### src/rtl/twowire_pkg.sv
// Shared constants, encodings and frame helpers for the two-wire debug host.
package twowire_pkg;

  localparam logic [31:0]  TWD_CONNECT_MAGIC  = 32'ha7a3_6fc5;
  localparam int unsigned  TWD_PREAMBLE_LEN   = 8;
  localparam int unsigned  TWD_CONNECT_LEN    = TWD_PREAMBLE_LEN + 32 + 4;

  localparam logic [3:0]   TWD_CMD_DISCONNECT = 4'h0;
  localparam logic [3:0]   TWD_CMD_WRITE      = 4'h2;
  localparam logic [3:0]   TWD_CMD_READ       = 4'h3;

  // Wide enough for the largest header (start + cmd + 64-bit addr + parity).
  localparam int unsigned  TWD_SR_W  = 72;
  localparam int unsigned  TWD_CNT_W = 7;

  typedef enum logic [1:0] {
    OP_CONNECT    = 2'd0,
    OP_DISCONNECT = 2'd1,
    OP_READ       = 2'd2,
    OP_WRITE      = 2'd3
  } twd_op_e;

  typedef enum logic [3:0] {
    ST_IDLE,
    ST_CONN,
    ST_HDR,
    ST_WDATA,
    ST_TURN1,
    ST_RDATA,
    ST_RPAR,
    ST_TURN2,
    ST_RESP
  } twd_state_e;

  function automatic logic [TWD_SR_W-1:0] connect_frame(input logic [3:0] dropaddr);
    return {28'h0, dropaddr, TWD_CONNECT_MAGIC, {TWD_PREAMBLE_LEN{1'b1}}};
  endfunction

endpackage

### src/rtl/twowire_host_shifter.sv
// Load / shift register with a down-counting bit counter; bits leave at [0],
// DIO samples enter at [W-1] so a 32-bit read lands LSB-first in the top word.
module twowire_host_shifter
  import twowire_pkg::*;
#(
  parameter int unsigned W = TWD_SR_W
) (
  input  logic                 clk_i,
  input  logic                 rst_ni,
  input  logic                 load_i,
  input  logic [W-1:0]         load_data_i,
  input  logic [TWD_CNT_W-1:0] load_cnt_i,
  input  logic                 shift_i,
  input  logic                 sin_i,
  output logic                 bit_o,
  output logic [31:0]          rdata_o,
  output logic [TWD_CNT_W-1:0] cnt_o
);

  logic [W-1:0]         sr_q, sr_d;
  logic [TWD_CNT_W-1:0] cnt_q, cnt_d;

  always_comb begin
    sr_d  = sr_q;
    cnt_d = cnt_q;
    if (load_i) begin
      sr_d  = load_data_i;
      cnt_d = load_cnt_i;
    end else if (shift_i) begin
      sr_d = {sin_i, sr_q[W-1:1]};
      if (cnt_q != '0) cnt_d = cnt_q - TWD_CNT_W'(1);
    end
  end

  always_ff @(posedge clk_i) begin
    if (!rst_ni) begin
      sr_q  <= '0;
      cnt_q <= '0;
    end else begin
      sr_q  <= sr_d;
      cnt_q <= cnt_d;
    end
  end

  assign bit_o   = sr_q[0];
  assign rdata_o = sr_q[W-1 -: 32];
  assign cnt_o   = cnt_q;

endmodule

### src/rtl/twowire_host.sv
// Two-wire debug host: CONNECT/DISCONNECT/READ/WRITE framing over one DIO line.
// Optional parity via TWOWIRE_PARITY_EN. DIO output port is do_o ('do' is reserved).
module twowire_host
  import twowire_pkg::*;
#(
  parameter int unsigned ASIZE = 0
) (
  input  logic                    dck,
  input  logic                    drst_n,
  output logic                    do_o,
  output logic                    doe,
  input  logic                    di,
  input  logic                    req_valid,
  output logic                    req_ready,
  input  logic [1:0]              req_op,
  input  logic [8*(1+ASIZE)-1:0]  req_addr,
  input  logic [31:0]             req_wdata,
  output logic                    resp_valid,
  output logic [31:0]             resp_rdata,
  output logic                    resp_err,
  output logic                    connected
);

  localparam int unsigned AW = 8 * (1 + ASIZE);
`ifdef TWOWIRE_PARITY_EN
  localparam int unsigned PB = 1;
`else
  localparam int unsigned PB = 0;
`endif

  // Counter values are "bits remaining after the one on the line".
  localparam logic [TWD_CNT_W-1:0] CONN_LAST  = TWD_CNT_W'(TWD_CONNECT_LEN - 1);
  localparam logic [TWD_CNT_W-1:0] HDRA_LAST  = TWD_CNT_W'(4 + AW + PB);
  localparam logic [TWD_CNT_W-1:0] HDRD_LAST  = TWD_CNT_W'(4 + PB);
  localparam logic [TWD_CNT_W-1:0] DATA_LAST  = TWD_CNT_W'(31 + PB);
  localparam logic [TWD_CNT_W-1:0] RDATA_LAST = TWD_CNT_W'(31);

  twd_state_e  state_q, state_d;
  twd_op_e     op_q, op_d;
  logic [31:0] wdata_q, wdata_d;
  logic [31:0] rdata_q, rdata_d;
  logic        conn_q, conn_d;
  logic        err_q, err_d;
  logic        do_q, do_d;
  logic        doe_q, doe_d;
  logic        ready_q, ready_d;
`ifdef TWOWIRE_PARITY_EN
  logic        par_q, par_d;
`endif

  logic [TWD_SR_W-1:0]  frame;
  logic                 ld, sh;
  logic [TWD_CNT_W-1:0] ld_cnt;
  logic                 sr_bit;
  logic [31:0]          sr_rdata;
  logic [TWD_CNT_W-1:0] cnt;

  function automatic logic [TWD_SR_W-1:0] hdr_frame(input logic [3:0]    cmd,
                                                    input logic [AW-1:0] addr,
                                                    input logic          with_addr);
    logic [TWD_SR_W-1:0] f;
    f      = '0;
    f[0]   = 1'b1;
    f[4:1] = cmd;
    if (with_addr) begin
      f[4+AW:5] = addr;
`ifdef TWOWIRE_PARITY_EN
      f[5+AW] = ^{cmd, addr};
`endif
    end else begin
`ifdef TWOWIRE_PARITY_EN
      f[5] = ^cmd;
`endif
    end
    return f;
  endfunction

  function automatic logic [TWD_SR_W-1:0] data_frame(input logic [31:0] d);
    logic [TWD_SR_W-1:0] f;
    f       = '0;
    f[31:0] = d;
`ifdef TWOWIRE_PARITY_EN
    f[32] = ^d;
`endif
    return f;
  endfunction

  // Whenever a segment is loaded its bit 0 goes straight to the do flop,
  // so the shifter only ever holds the bits still to come.
  always_comb begin
    state_d = state_q;
    op_d    = op_q;
    wdata_d = wdata_q;
    rdata_d = rdata_q;
    conn_d  = conn_q;
    err_d   = err_q;
    do_d    = 1'b0;
    doe_d   = 1'b1;
    frame   = '0;
    ld      = 1'b0;
    ld_cnt  = '0;
    sh      = 1'b0;
`ifdef TWOWIRE_PARITY_EN
    par_d   = par_q;
`endif
    unique case (state_q)
      ST_IDLE: begin
        if (req_valid && ready_q) begin
          op_d    = twd_op_e'(req_op);
          wdata_d = req_wdata;
          err_d   = 1'b0;
          rdata_d = '0;
          if (op_d == OP_CONNECT) begin
            frame   = connect_frame(req_addr[3:0]);
            ld      = 1'b1;
            ld_cnt  = CONN_LAST;
            do_d    = frame[0];
            state_d = ST_CONN;
          end else if (!conn_q) begin
            err_d   = 1'b1;
            state_d = ST_RESP;
          end else begin
            frame  = hdr_frame((op_d == OP_READ)  ? TWD_CMD_READ  :
                               (op_d == OP_WRITE) ? TWD_CMD_WRITE : TWD_CMD_DISCONNECT,
                               req_addr, op_d != OP_DISCONNECT);
            ld      = 1'b1;
            ld_cnt  = (op_d == OP_DISCONNECT) ? HDRD_LAST : HDRA_LAST;
            do_d    = frame[0];
            state_d = ST_HDR;
          end
        end
      end
      ST_CONN: begin
        if (cnt == '0) begin
          conn_d  = 1'b1;
          state_d = ST_RESP;
        end else begin
          sh   = 1'b1;
          do_d = sr_bit;
        end
      end
      ST_HDR: begin
        if (cnt == '0) begin
          unique case (op_q)
            OP_WRITE: begin
              frame   = data_frame(wdata_q);
              ld      = 1'b1;
              ld_cnt  = DATA_LAST;
              do_d    = frame[0];
              state_d = ST_WDATA;
            end
            OP_READ: begin
              doe_d   = 1'b0;
              state_d = ST_TURN1;
            end
            default: begin
              conn_d  = 1'b0;
              state_d = ST_RESP;
            end
          endcase
        end else begin
          sh   = 1'b1;
          do_d = sr_bit;
        end
      end
      ST_WDATA: begin
        if (cnt == '0) begin
          state_d = ST_RESP;
        end else begin
          sh   = 1'b1;
          do_d = sr_bit;
        end
      end
      ST_TURN1: begin
        doe_d   = 1'b0;
        ld      = 1'b1;
        ld_cnt  = RDATA_LAST;
        state_d = ST_RDATA;
      end
      ST_RDATA: begin
        doe_d = 1'b0;
        sh    = 1'b1;
        if (cnt == '0) begin
`ifdef TWOWIRE_PARITY_EN
          state_d = ST_RPAR;
`else
          state_d = ST_TURN2;
`endif
        end
      end
      ST_RPAR: begin
`ifdef TWOWIRE_PARITY_EN
        par_d   = di;
`endif
        doe_d   = 1'b0;
        state_d = ST_TURN2;
      end
      ST_TURN2: begin
        rdata_d = sr_rdata;
`ifdef TWOWIRE_PARITY_EN
        err_d   = (^sr_rdata) != par_q;
`endif
        state_d = ST_RESP;
      end
      ST_RESP: state_d = ST_IDLE;
      default: state_d = ST_IDLE;
    endcase
    ready_d = (state_d == ST_IDLE);
  end

  always_ff @(posedge dck) begin
    if (!drst_n) begin
      state_q <= ST_IDLE;
      op_q    <= OP_CONNECT;
      wdata_q <= '0;
      rdata_q <= '0;
      conn_q  <= 1'b0;
      err_q   <= 1'b0;
      do_q    <= 1'b0;
      doe_q   <= 1'b0;
      ready_q <= 1'b0;
`ifdef TWOWIRE_PARITY_EN
      par_q   <= 1'b0;
`endif
    end else begin
      state_q <= state_d;
      op_q    <= op_d;
      wdata_q <= wdata_d;
      rdata_q <= rdata_d;
      conn_q  <= conn_d;
      err_q   <= err_d;
      do_q    <= do_d;
      doe_q   <= doe_d;
      ready_q <= ready_d;
`ifdef TWOWIRE_PARITY_EN
      par_q   <= par_d;
`endif
    end
  end

  twowire_host_shifter #(.W(TWD_SR_W)) u_shifter (
    .clk_i       (dck),
    .rst_ni      (drst_n),
    .load_i      (ld),
    .load_data_i (frame >> 1),
    .load_cnt_i  (ld_cnt),
    .shift_i     (sh),
    .sin_i       (di),
    .bit_o       (sr_bit),
    .rdata_o     (sr_rdata),
    .cnt_o       (cnt)
  );

  assign do_o       = do_q;
  assign doe        = doe_q;
  assign req_ready  = ready_q;
  assign resp_valid = (state_q == ST_RESP);
  assign resp_rdata = rdata_q;
  assign resp_err   = err_q;
  assign connected  = conn_q;

endmodule

### config.mk
export PLATFORM = asap7
export DESIGN_NAME = twowire_host
export DESIGN_NICKNAME = d
export VERILOG_FILES = /design/src/rtl/twowire_pkg.sv /design/src/rtl/twowire_host_shifter.sv /design/src/rtl/twowire_host.sv
export SDC_FILE = /design/constraint.sdc
export NUM_CORES = 1
export LEC_CHECK = 0
export ABC_AREA = 1
export BUFFER_PORTS_ARGS = -buffer_cell BUFx2_ASAP7_75t_R
export CORE_MARGIN = 2
export CORE_UTILIZATION = 35
export CORNER = BC
export CTS_BUF_LIST = BUFx2_ASAP7_75t_R
export DETAILED_ROUTE_END_ITERATION = 12
export SYNTH_ARGS = -nofsm -noshare
export SYNTH_HDL_FRONTEND = slang
export SYNTH_SLANG_ARGS = --single-unit
### constraint.sdc
# times in ps, capacitances in fF
create_clock -name dck -period 625 [get_ports dck]
set_input_delay 31.25 -clock dck [delete_from_list [all_inputs] [get_ports dck]]
set_output_delay 31.25 -clock dck [all_outputs]
set_load 0.5 [all_outputs]
==> results of run 1 <==
timing repair:
action	CTS	global route
gates resized for setup	0	0
hold buffers	73	4
endpoints found under the hold margin	46	4
placed cells by master (no fill, tap or decap), types with 5 or more instances in the layout:
cell type	instances
INVx2	5
AOI211x1	32
OA211x2	5
BUFx2	176
NOR2x1	63
DFFHQNx1	154
OA21x2	62
INVx1	160
OAI21x1	62
NAND2x1	42
AND2x2	62
AO22x1	32
NAND2x2	6
AOI22x1	25
AOI21x1	50
NOR3x1	5
AO21x1	7
BUFx3	6
metrics by stage:
stage	worst slack, ps	hold WS [ps]	cells
finish	198	5.40	1116
global route	176	0.153	1116
global placement	209	38.5	1007
detailed placement	210	38.5	1007
CTS	212	0.0683	1112
floorplan	398	35.1	841
registers in the layout, summed over array words and instances, names as in the netlist:
register and cells:
doe 1, req_ready 1, connected 1, u_shifter.sr_q 72
op_q 2, resp_rdata 32, u_shifter.cnt_o 7, do_o 1
state_q 4, wdata_q 32, resp_err 1
kinds of logic after synthesis:
logic type	count (synthesis)	share of synthesized area, %
simple gates	194	16.9
xor+xnor	4	0.586
compound gates	275	31.1
flops	154	41.0
buf+inv	214	10.4
layout make-up:
cell class	count	share of cell area, %
Clock buffer	17	0.990
Tap cell	128	2.98
Inverter	164	5.78
Sequential cell	154	35.9
Timing Repair Buffer	165	9.68
Multi-Input combinational cell	473	42.6
Clock inverter	15	2.10
worst max-delay path by stage:
stage,endpoint,slack [ps],cells after the start
3_5_place_dp,resp_rdata[31],210,8
6_report,resp_rdata[31],198,8
2_1_floorplan,u_shifter.cnt_o[3],398,8
5_1_grt,resp_rdata[31],176,8
4_1_cts,resp_rdata[31],212,8
3_3_place_gp,resp_rdata[31],209,8
critical path: cells and delay by family, from the launching register on:
kind | cells | cell delay (ps)
simple gates | 5 | 156
buf+inv | 2 | 127
flops | 1 | 56
compound gates | 1 | 44
where the power goes:
part | leakage, nW | total (mW) | internal [mW] | switching (mW)
clock | 2.05 | 0.225 | 0.0604 | 0.165
combinational | 47.8 | 0.121 | 0.0522 | 0.0692
sequential | 25.3 | 0.402 | 0.394 | 0.00746
total | 75.1 | 0.748 | 0.507 | 0.241
per-layer routing:
layer  part of all wire [%]  vias to the layer above  track usage, %
M1                        -                     2974               -
M7                        0                        -               0
M5                      2.0                        0            1.18
M4                      6.2                       42            1.91
M3                       45                      208            9.67
M6                        0                        0               0
M2                       46                     3799            13.0
==> metrics.md, run 1 <==
| Metric | Value |
|---|---|
| Final wirelength | 2020 µm |
| DR iter-0 viols | 162 |
| Layout area overhead | 14.4% |
| Critical path peak fanout | 42 |
| RR Startpoint | state_q[0] |
| Status | completed |
| Hold depth | 4 |
| Share of the synthesized area in the top cell type | 41.0% |
| Count leader, synth | INVx1 |
| Hold Startpoint | req_wdata[29] |
| Fin crit period | 427 ps |
| Die width | 21.7 µm |
| Die Footprint | 470 µm² |
| Dpl cell area | 116 µm² |
| Cell variety after synth | 26 |
| Clock sinks | 154 |
| Clock Skews | 6.73 ps |
| Row Count | 64 |
| Fillers | 1519 |
| Clock latency on the worst-skew pair | 63 ps |
| H-tree depth | 4 |
| Class of the worst hold path | in -> reg |
| Post-DR wirelength/cell | 1.81 µm |
| Synth cell count leaders | INVx1 (160), DFFHQNx1 (154), NOR2x1 (63) |
| Clock root buffer | BUFx2 |
| Crit Path Class | reg -> reg |
| RSZ-0062 raised after global routing | false |
| M3 wire length | 917 µm |
| CTS Buf Count | 17 |
| First-pass iteration count of the detailed router | 3 |
| Reg2reg path depth | 8 |
| Gr usage total | 5.28% |
| CP cell instances | NAND2x1 > NOR2x2 > NAND2x1 > BUFx3 > INVx1 > NOR2x1 > AO22x1 > AND2x2 |
| Fraction of layout cells with a size suffix above 1 | 35.0% |
| Vias in the first global route | 6467 |
| Synth Instances | 841 |
| Final hold viol count | 0 |
| Maximum capacitance violations | 0 |
| # DRC | 0 |
| Final setup fails | 0 |
| CTS tree | built |
| Gr ovfl total | 0 |
| Post-synthesis async set-or-reset flop share | 0% |
| CTS Buffer Depth | 2 |
| Area occupied by multi-input gates | 53.3 µm² |
| Pins Over Slew Limit | 0 |
| Post-CTS Setup Inserts | 0 |
| Sequential Area | 44.9 µm² |
| Wl on M2 | 938 µm |
| M4 wire length | 125 µm |
| Final cycle utilization of the critical path | 68.3% |
| Vias per cell | 6.29 |
| Mapped cell area | 109 µm² |
| Critical Path Max Stage Delay | 97 ps |
| Synth area leaders | DFFHQNx1 (41%), OAI21x1 (6.6%), INVx1 (6.4%), OA21x2 (5.8%), AOI21x1 (5.3%) |
| Fin area | 125 µm² |
| Syn Area/Cell | 0.130 µm² |
| First-pass GRT wire length | 3300 µm |
| Register area share after synthesis | 41.0% |
| Final antenna-violating net count | 0 |
| Most frequent cell on the critical path | NAND2x1 |
| Initial cell density of the core | 36.0% |
| Mapped Nets | 887 |
| Power Density | 5980 nW/µm² |
| GPL Wtd Cong | 0.522 |
| Startpoint Class | flip-flop |
| Core Util, Final | 41.1% |
| #FFs+latches synth | 154 |
| Most used DFF post-synth | DFFHQNx1 |
| Via count | 7023 |
| Core Area | 304 µm² |
| Final HPWL DP | 1420 µm |
| Cell taking the most area after synthesis | DFFHQNx1 |
| Pin count of the biggest net entering global routing | 64 |
| Clk pin slew, worst setup/hold paths | 33 ps |
| Die H | 21.7 µm |
| Nets | 1021 |
| Pwr Total | 0.748 mW |
| P_leak | 75.1 nW |
| Sink of the worst hold path | wdata_q[29] |
| Critical Path AT | 488 ps |
| # port buffers | 83 |
| FF-to-FF setup slack | 198 ps |
| Max rail drop VDD | 1870 µV |
| YS warnings | 1 |
| Worst endpoint required time | 686 ps |
| Worst reg2reg endpoint | resp_rdata[31] |
| Slew @ Worst Pin | 222 ps |
| Fmax | 2.34 GHz |
| Fin Setup TNS | 0 ps |
| Worst setup EP type | flip-flop |
| Io pins | 84 |
| Total inserted antenna cells | 0 |
| Crit path launch | state_q[0] |
| Crit path max-delay cell type | INVx1 |
| Worst rel slew slack | 30.7% |
(Power assumes the default switching activity.)
==> run 2, diff against run 1 <==
clock period = 360 ps   (was 625 ps; I/O delays follow)
==> metrics.md, run 2 (same netlist as run 1, synthesis figures left out) <==
| Metric | Value |
|---|---|
| WHS | 5.71 ps |
| Class of the worst hold path | in -> reg |
| Fin Setup TNS | 0 ps |
| DP Worst Slack | 85.3 ps |
| Gr ovfl total | 0 |
| Row Count | 64 |
| Vias in the first global route | 6655 |
| Slew @ Worst Pin | 146 ps |
| Worst setup EP type | flip-flop |
| Worst endpoint required time | 414 ps |
| Die Footprint | 470 µm² |
| Vias per cell | 6.17 |
| Area occupied by multi-input gates | 53.3 µm² |
| Max reg flops | 72 |
| Hold depth | 7 |
| Critical Path AT | 339 ps |
| Clock root buffer | BUFx2 |
| Clock sinks | 154 |
| Fmax | 3.50 GHz |
| Pins Over Slew Limit | 0 |
| Post-CTS Setup Inserts | 0 |
| Reg2reg path depth | 9 |
| Fillers | 1523 |
| RR Startpoint | state_q[0] |
| Final HPWL DP | 1470 µm |
| Initial cell density of the core | 36.0% |
| Most common cell after layout, fill and taps aside | BUFx2 |
| Fin area | 128 µm² |
| # DRC | 0 |
| CTS Buf Count | 17 |
| Clock latency on the worst-skew pair | 62 ps |
| Final antenna-violating net count | 0 |
| Hold Startpoint | req_addr[4] |
| First-pass GRT wire length | 3360 µm |
| Buf/Inv on CP | 3 |
| CP top delay family | simple AND/OR/NAND/NOR gates |
| DR iter-0 viols | 72 |
| Startpoint Class | flip-flop |
| Die H | 21.7 µm |
| Power Density | 9800 nW/µm² |
| Nets | 1078 |
| Most frequent cells in the layout | BUFx2 (226), INVx1 (160), DFFHQNx1 (154) |
| CP cell instances | NAND2x1 > NOR2x2 > NAND3x2 > INVx2 > NOR2x2 > BUFx3 > NAND2x1 > AOI21x1 > BUFx2 |
| Post-Layout Cell Count | 1173 |
| Gr usage total | 5.41% |
| P_leak | 77.9 nW |
| Status | completed |
| Io pins | 84 |
| Final hold viol count | 0 |
| Crit path max-delay cell type | DFFHQNx1 |
| Crit Path Class | reg -> reg |
| Final setup fails | 0 |
| Critical path peak fanout | 32 |
| Inst Count DP | 1016 |
| Core Area | 304 µm² |
| # port buffers | 83 |
| Core Util, Final | 42.1% |
| Dpl cell area | 117 µm² |
| GPL Wtd Cong | 0.524 |
| FF-to-FF setup slack | 74 ps |
| Final cycle utilization of the critical path | 79.4% |
| Via count | 7236 |
| CTS Buffer Depth | 2 |
| Sequential Area | 44.9 µm² |
| Max rail drop VDD | 2700 µV |
| Total inserted antenna cells | 0 |
| Clock Skews | 5.57 ps |
| Pin count of the biggest net entering global routing | 52 |
| Fraction of layout cells with a size suffix above 1 | 38.6% |
| H-tree depth | 4 |
| Die width | 21.7 µm |
| Clk pin slew, worst setup/hold paths | 32 ps |
| Final wirelength | 2100 µm |
| Critical Path Max Stage Delay | 54 ps |
| Maximum capacitance violations | 0 |
| PnR worst setup slack | 74.1 ps |
| Worst rel slew slack | 54.5% |
| First-pass iteration count of the detailed router | 3 |
| Post-DR wirelength/cell | 1.79 µm |
| Largest reg by FF count | u_shifter.sr_q |
| CTS resizes | 0 |
| Pwr Total | 1.25 mW |
| RSZ-0062 raised after global routing | false |
| Worst reg2reg endpoint | u_shifter.sr_q[11] |
| CTS tree | built |
| Fin crit period | 286 ps |
| Sink of the worst hold path | u_shifter.sr_q[8] |
| Layout area overhead | 17.0% |
run 2: cell count changes in the layout (fill, tap and decap cells not counted), sizes merged:
cell,previous run,this run
INV,174,177
CKINVDC,5,0
BUF,182,241
run 2: worst max path at each step:
stage,start,endpoint,slack [ps],cells past startpoint
floorplan,state_q[0],u_shifter.cnt_o[3],133,8
global placement,u_shifter.cnt_o[4],u_shifter.sr_q[18],86,7
detailed placement,u_shifter.cnt_o[4],u_shifter.sr_q[18],85,7
CTS,state_q[0],u_shifter.sr_q[39],80,9
global route,state_q[0],u_shifter.sr_q[11],66,9
finish,state_q[0],u_shifter.sr_q[11],74,9
run 2: metal layers:
layer	vias up	track usage (%)	wire length, µm
M1	3088	-	-
M2	3898	12.7	944
M3	205	10.3	972
M4	45	2.13	136
M5	0	1.23	48
M6	0	0	0
M7	-	0	0
run 2: tightest hold or removal path, stage by stage:
cell and delay [ps]:
BUFx2 11, BUFx2 12, BUFx2 12, INVx1 6, OAI21x1 7, NOR2x1 8, AOI21x1 7
run 2: where the power goes:
part / switching [mW] / internal, mW / leakage [nW] / total (mW)
clock network: 0.243 / 0.0901 / 1.49 / 0.333
logic: 0.125 / 0.0996 / 51.1 / 0.224
registers: 0.0129 / 0.684 / 25.3 / 0.697
run 2: repair_timing:
item,CTS,global route
endpoints found under the setup margin,0,0
hold buffers,111,14
endpoints found under the hold margin,53,14
run 2: final cells by class:
cell class | count | area share [%]
clock inverters | 13 | 0.763
repair buffers | 222 | 12.9
well taps | 128 | 2.92
clock buffers | 19 | 1.08
multi-input cells | 473 | 41.7
inverters | 164 | 5.65
flip-flops and latches | 154 | 35.1
==> run 3, diff against run 2 <==
clock period = 290 ps   (was 360 ps; I/O delays follow)
==> metrics.md, run 3 (same netlist as run 1, synthesis figures left out) <==
| Metric | Value |
|---|---|
| Final cycle utilization of the critical path | 94.9% |
| Die H | 21.7 µm |
| CTS Buffer Depth | 2 |
| Critical Path Max Stage Delay | 56 ps |
| Buf/Inv on CP | 2 |
| GPL Wtd Cong | 0.529 |
| Worst rel slew slack | 51.3% |
| Nets | 1089 |
| Fraction of layout cells with a size suffix above 1 | 39.2% |
| Max reg flops | 72 |
| Largest reg by FF count | u_shifter.sr_q |
| Clock sinks | 154 |
| M4 wire length | 135 µm |
| CTS Buf Count | 17 |
| Fmax | 3.63 GHz |
| Power Density | 12700 nW/µm² |
| Crit Path Class | reg -> reg |
| Post-DR wirelength/cell | 1.78 µm |
| Status | completed |
| Vias per cell | 6.19 |
| Sequential Area | 44.9 µm² |
| Final antenna-violating net count | 0 |
| WP depth | 8 |
| Final wirelength | 2110 µm |
| Die Footprint | 470 µm² |
| Critical Path AT | 332 ps |
| FF-to-FF setup slack | 15 ps |
| Clock root buffer | BUFx2 |
| Die width | 21.7 µm |
| DR iter-0 viols | 79 |
| Class of the worst hold path | in -> reg |
| Total inserted antenna cells | 0 |
| RSZ-0062 raised after global routing | false |
| CP cell instances | NAND2x1 > NOR2x2 > NAND3x2 > INVx2 > NOR2x2 > NAND2x2 > AOI211x1 > BUFx2 |
| CTS resizes | 0 |
| Pins Over Slew Limit | 0 |
| Fin Setup TNS | 0 ps |
| Via count | 7334 |
| Clock Skews | 7.08 ps |
| Crit path max-delay cell type | DFFHQNx1 |
| Slew @ Worst Pin | 156 ps |
| Fin crit period | 275 ps |
| Wl on M2 | 975 µm |
| Startpoint Class | flip-flop |
| CTS tree | built |
| Layout area overhead | 19.9% |
| Clock latency on the worst-skew pair | 64 ps |
| Initial cell density of the core | 36.0% |
| Final setup fails | 0 |
| Most frequent cells in the layout | BUFx2 (236), INVx1 (160), DFFHQNx1 (154) |
| Io pins | 84 |
| Worst Setup EP | u_shifter.sr_q[71] |
| Reg2reg path depth | 8 |
| Fillers | 1479 |
| Maximum capacitance violations | 0 |
| Final hold viol count | 0 |
| # DRC | 0 |
| Clk pin slew, worst setup/hold paths | 38 ps |
| Worst setup EP type | flip-flop |
| Most frequent cell on the critical path | NOR2x2 |
| First-pass GRT wire length | 3430 µm |
| Max rail drop VDD | 3920 µV |
| Gr usage total | 5.46% |
| # port buffers | 83 |
| Worst endpoint required time | 347 ps |
| H-tree depth | 4 |
| Final HPWL DP | 1470 µm |
| Row Count | 64 |
| Gr ovfl total | 0 |
| M3 wire length | 960 µm |
| Critical path peak fanout | 32 |
| RR Startpoint | state_q[0] |
| Most common cell after layout, fill and taps aside | BUFx2 |
| Area occupied by multi-input gates | 53.3 µm² |
| Crit path launch | state_q[0] |
| P_leak | 79.7 nW |
| Vias in the first global route | 6797 |
| First-pass iteration count of the detailed router | 4 |
| Pwr Total | 1.67 mW |
| Core Area | 304 µm² |
| Pin count of the biggest net entering global routing | 61 |
| CP top delay family | simple AND/OR/NAND/NOR gates |
| Worst reg2reg endpoint | u_shifter.sr_q[71] |
## run 3: cell types whose count changed in the layout (fill, tap and decap cells not counted), moves of 3 or more
cell	before	now
BUFx2	226	236
BUFx3	14	10
BUFx6f	1	5
CKINVDCx6p67	0	3
INVx2	10	4
INVx3	3	0
## run 3: worst min path at each step
| stage | start | to | slack [ps] | depth (start not counted) |
|---|---|---|---|---|
| after floorplan | req_addr[3] | u_shifter.sr_q[42] | 18 | 2 |
| after global placement | di | u_shifter.sr_q[71] | 32 | 3 |
| after detailed placement | di | u_shifter.sr_q[71] | 32 | 3 |
| after CTS | req_op[1] | op_q[1] | 0.5 | 5 |
| after global routing | req_wdata[17] | wdata_q[17] | 0.8 | 6 |
| final | req_addr[0] | u_shifter.sr_q[39] | 5 | 6 |
## run 3: routing by layer
layer / global-route usage, % / part of all wire [%]
M2: 13.1 / 46
M3: 10.2 / 45
M4: 2.01 / 6.4
M5: 1.20 / 1.8
M6: 0 / 0
M7: 0 / 0
## run 3: report_power, final
part,switching [mW],internal (mW)
Combinational,0.156,0.128
Clock,0.372,0.144
Sequential,0.0163,0.850
Total,0.544,1.12
## run 3: layout make-up
cell class | instances | share of cell area (%)
Sequential cell | 154 | 34.2
Tap cell | 128 | 2.85
Inverter | 164 | 5.51
Multi-Input combinational cell | 473 | 40.7
Clock buffer | 18 | 1.00
Timing Repair Buffer | 233 | 13.3
Clock inverter | 14 | 2.40
## run 3: what timing repair did
action / in CTS / in global routing
setup buffers: 0 / 0
endpoints found under the hold margin: 63 / 4
hold buffers: 132 / 4
## run 3: worst min-delay path, stage by stage
cell and delay [ps]:
BUFx2 10, BUFx2 12, BUFx2 15, AOI22x1 8, BUFx2 13, AOI21x1 6
## run 3: per-stage QoR
stage / util, % / setup WS (ps) / instance area, µm² / instances / hold slack, ps
2_1_floorplan: - / 63.2 / 109 / 841 / 18.4
3_3_place_gp: 38.4 / 35.2 / 117 / 1016 / 31.7
4_1_cts: 43.0 / 20.8 / 131 / 1180 / 0.460
6_report: 43.1 / 14.8 / 131 / 1184 / 4.95
5_1_grt: 43.1 / 4.28 / 131 / 1184 / 0.800
3_5_place_dp: 38.4 / 33.5 / 117 / 1016 / 31.9
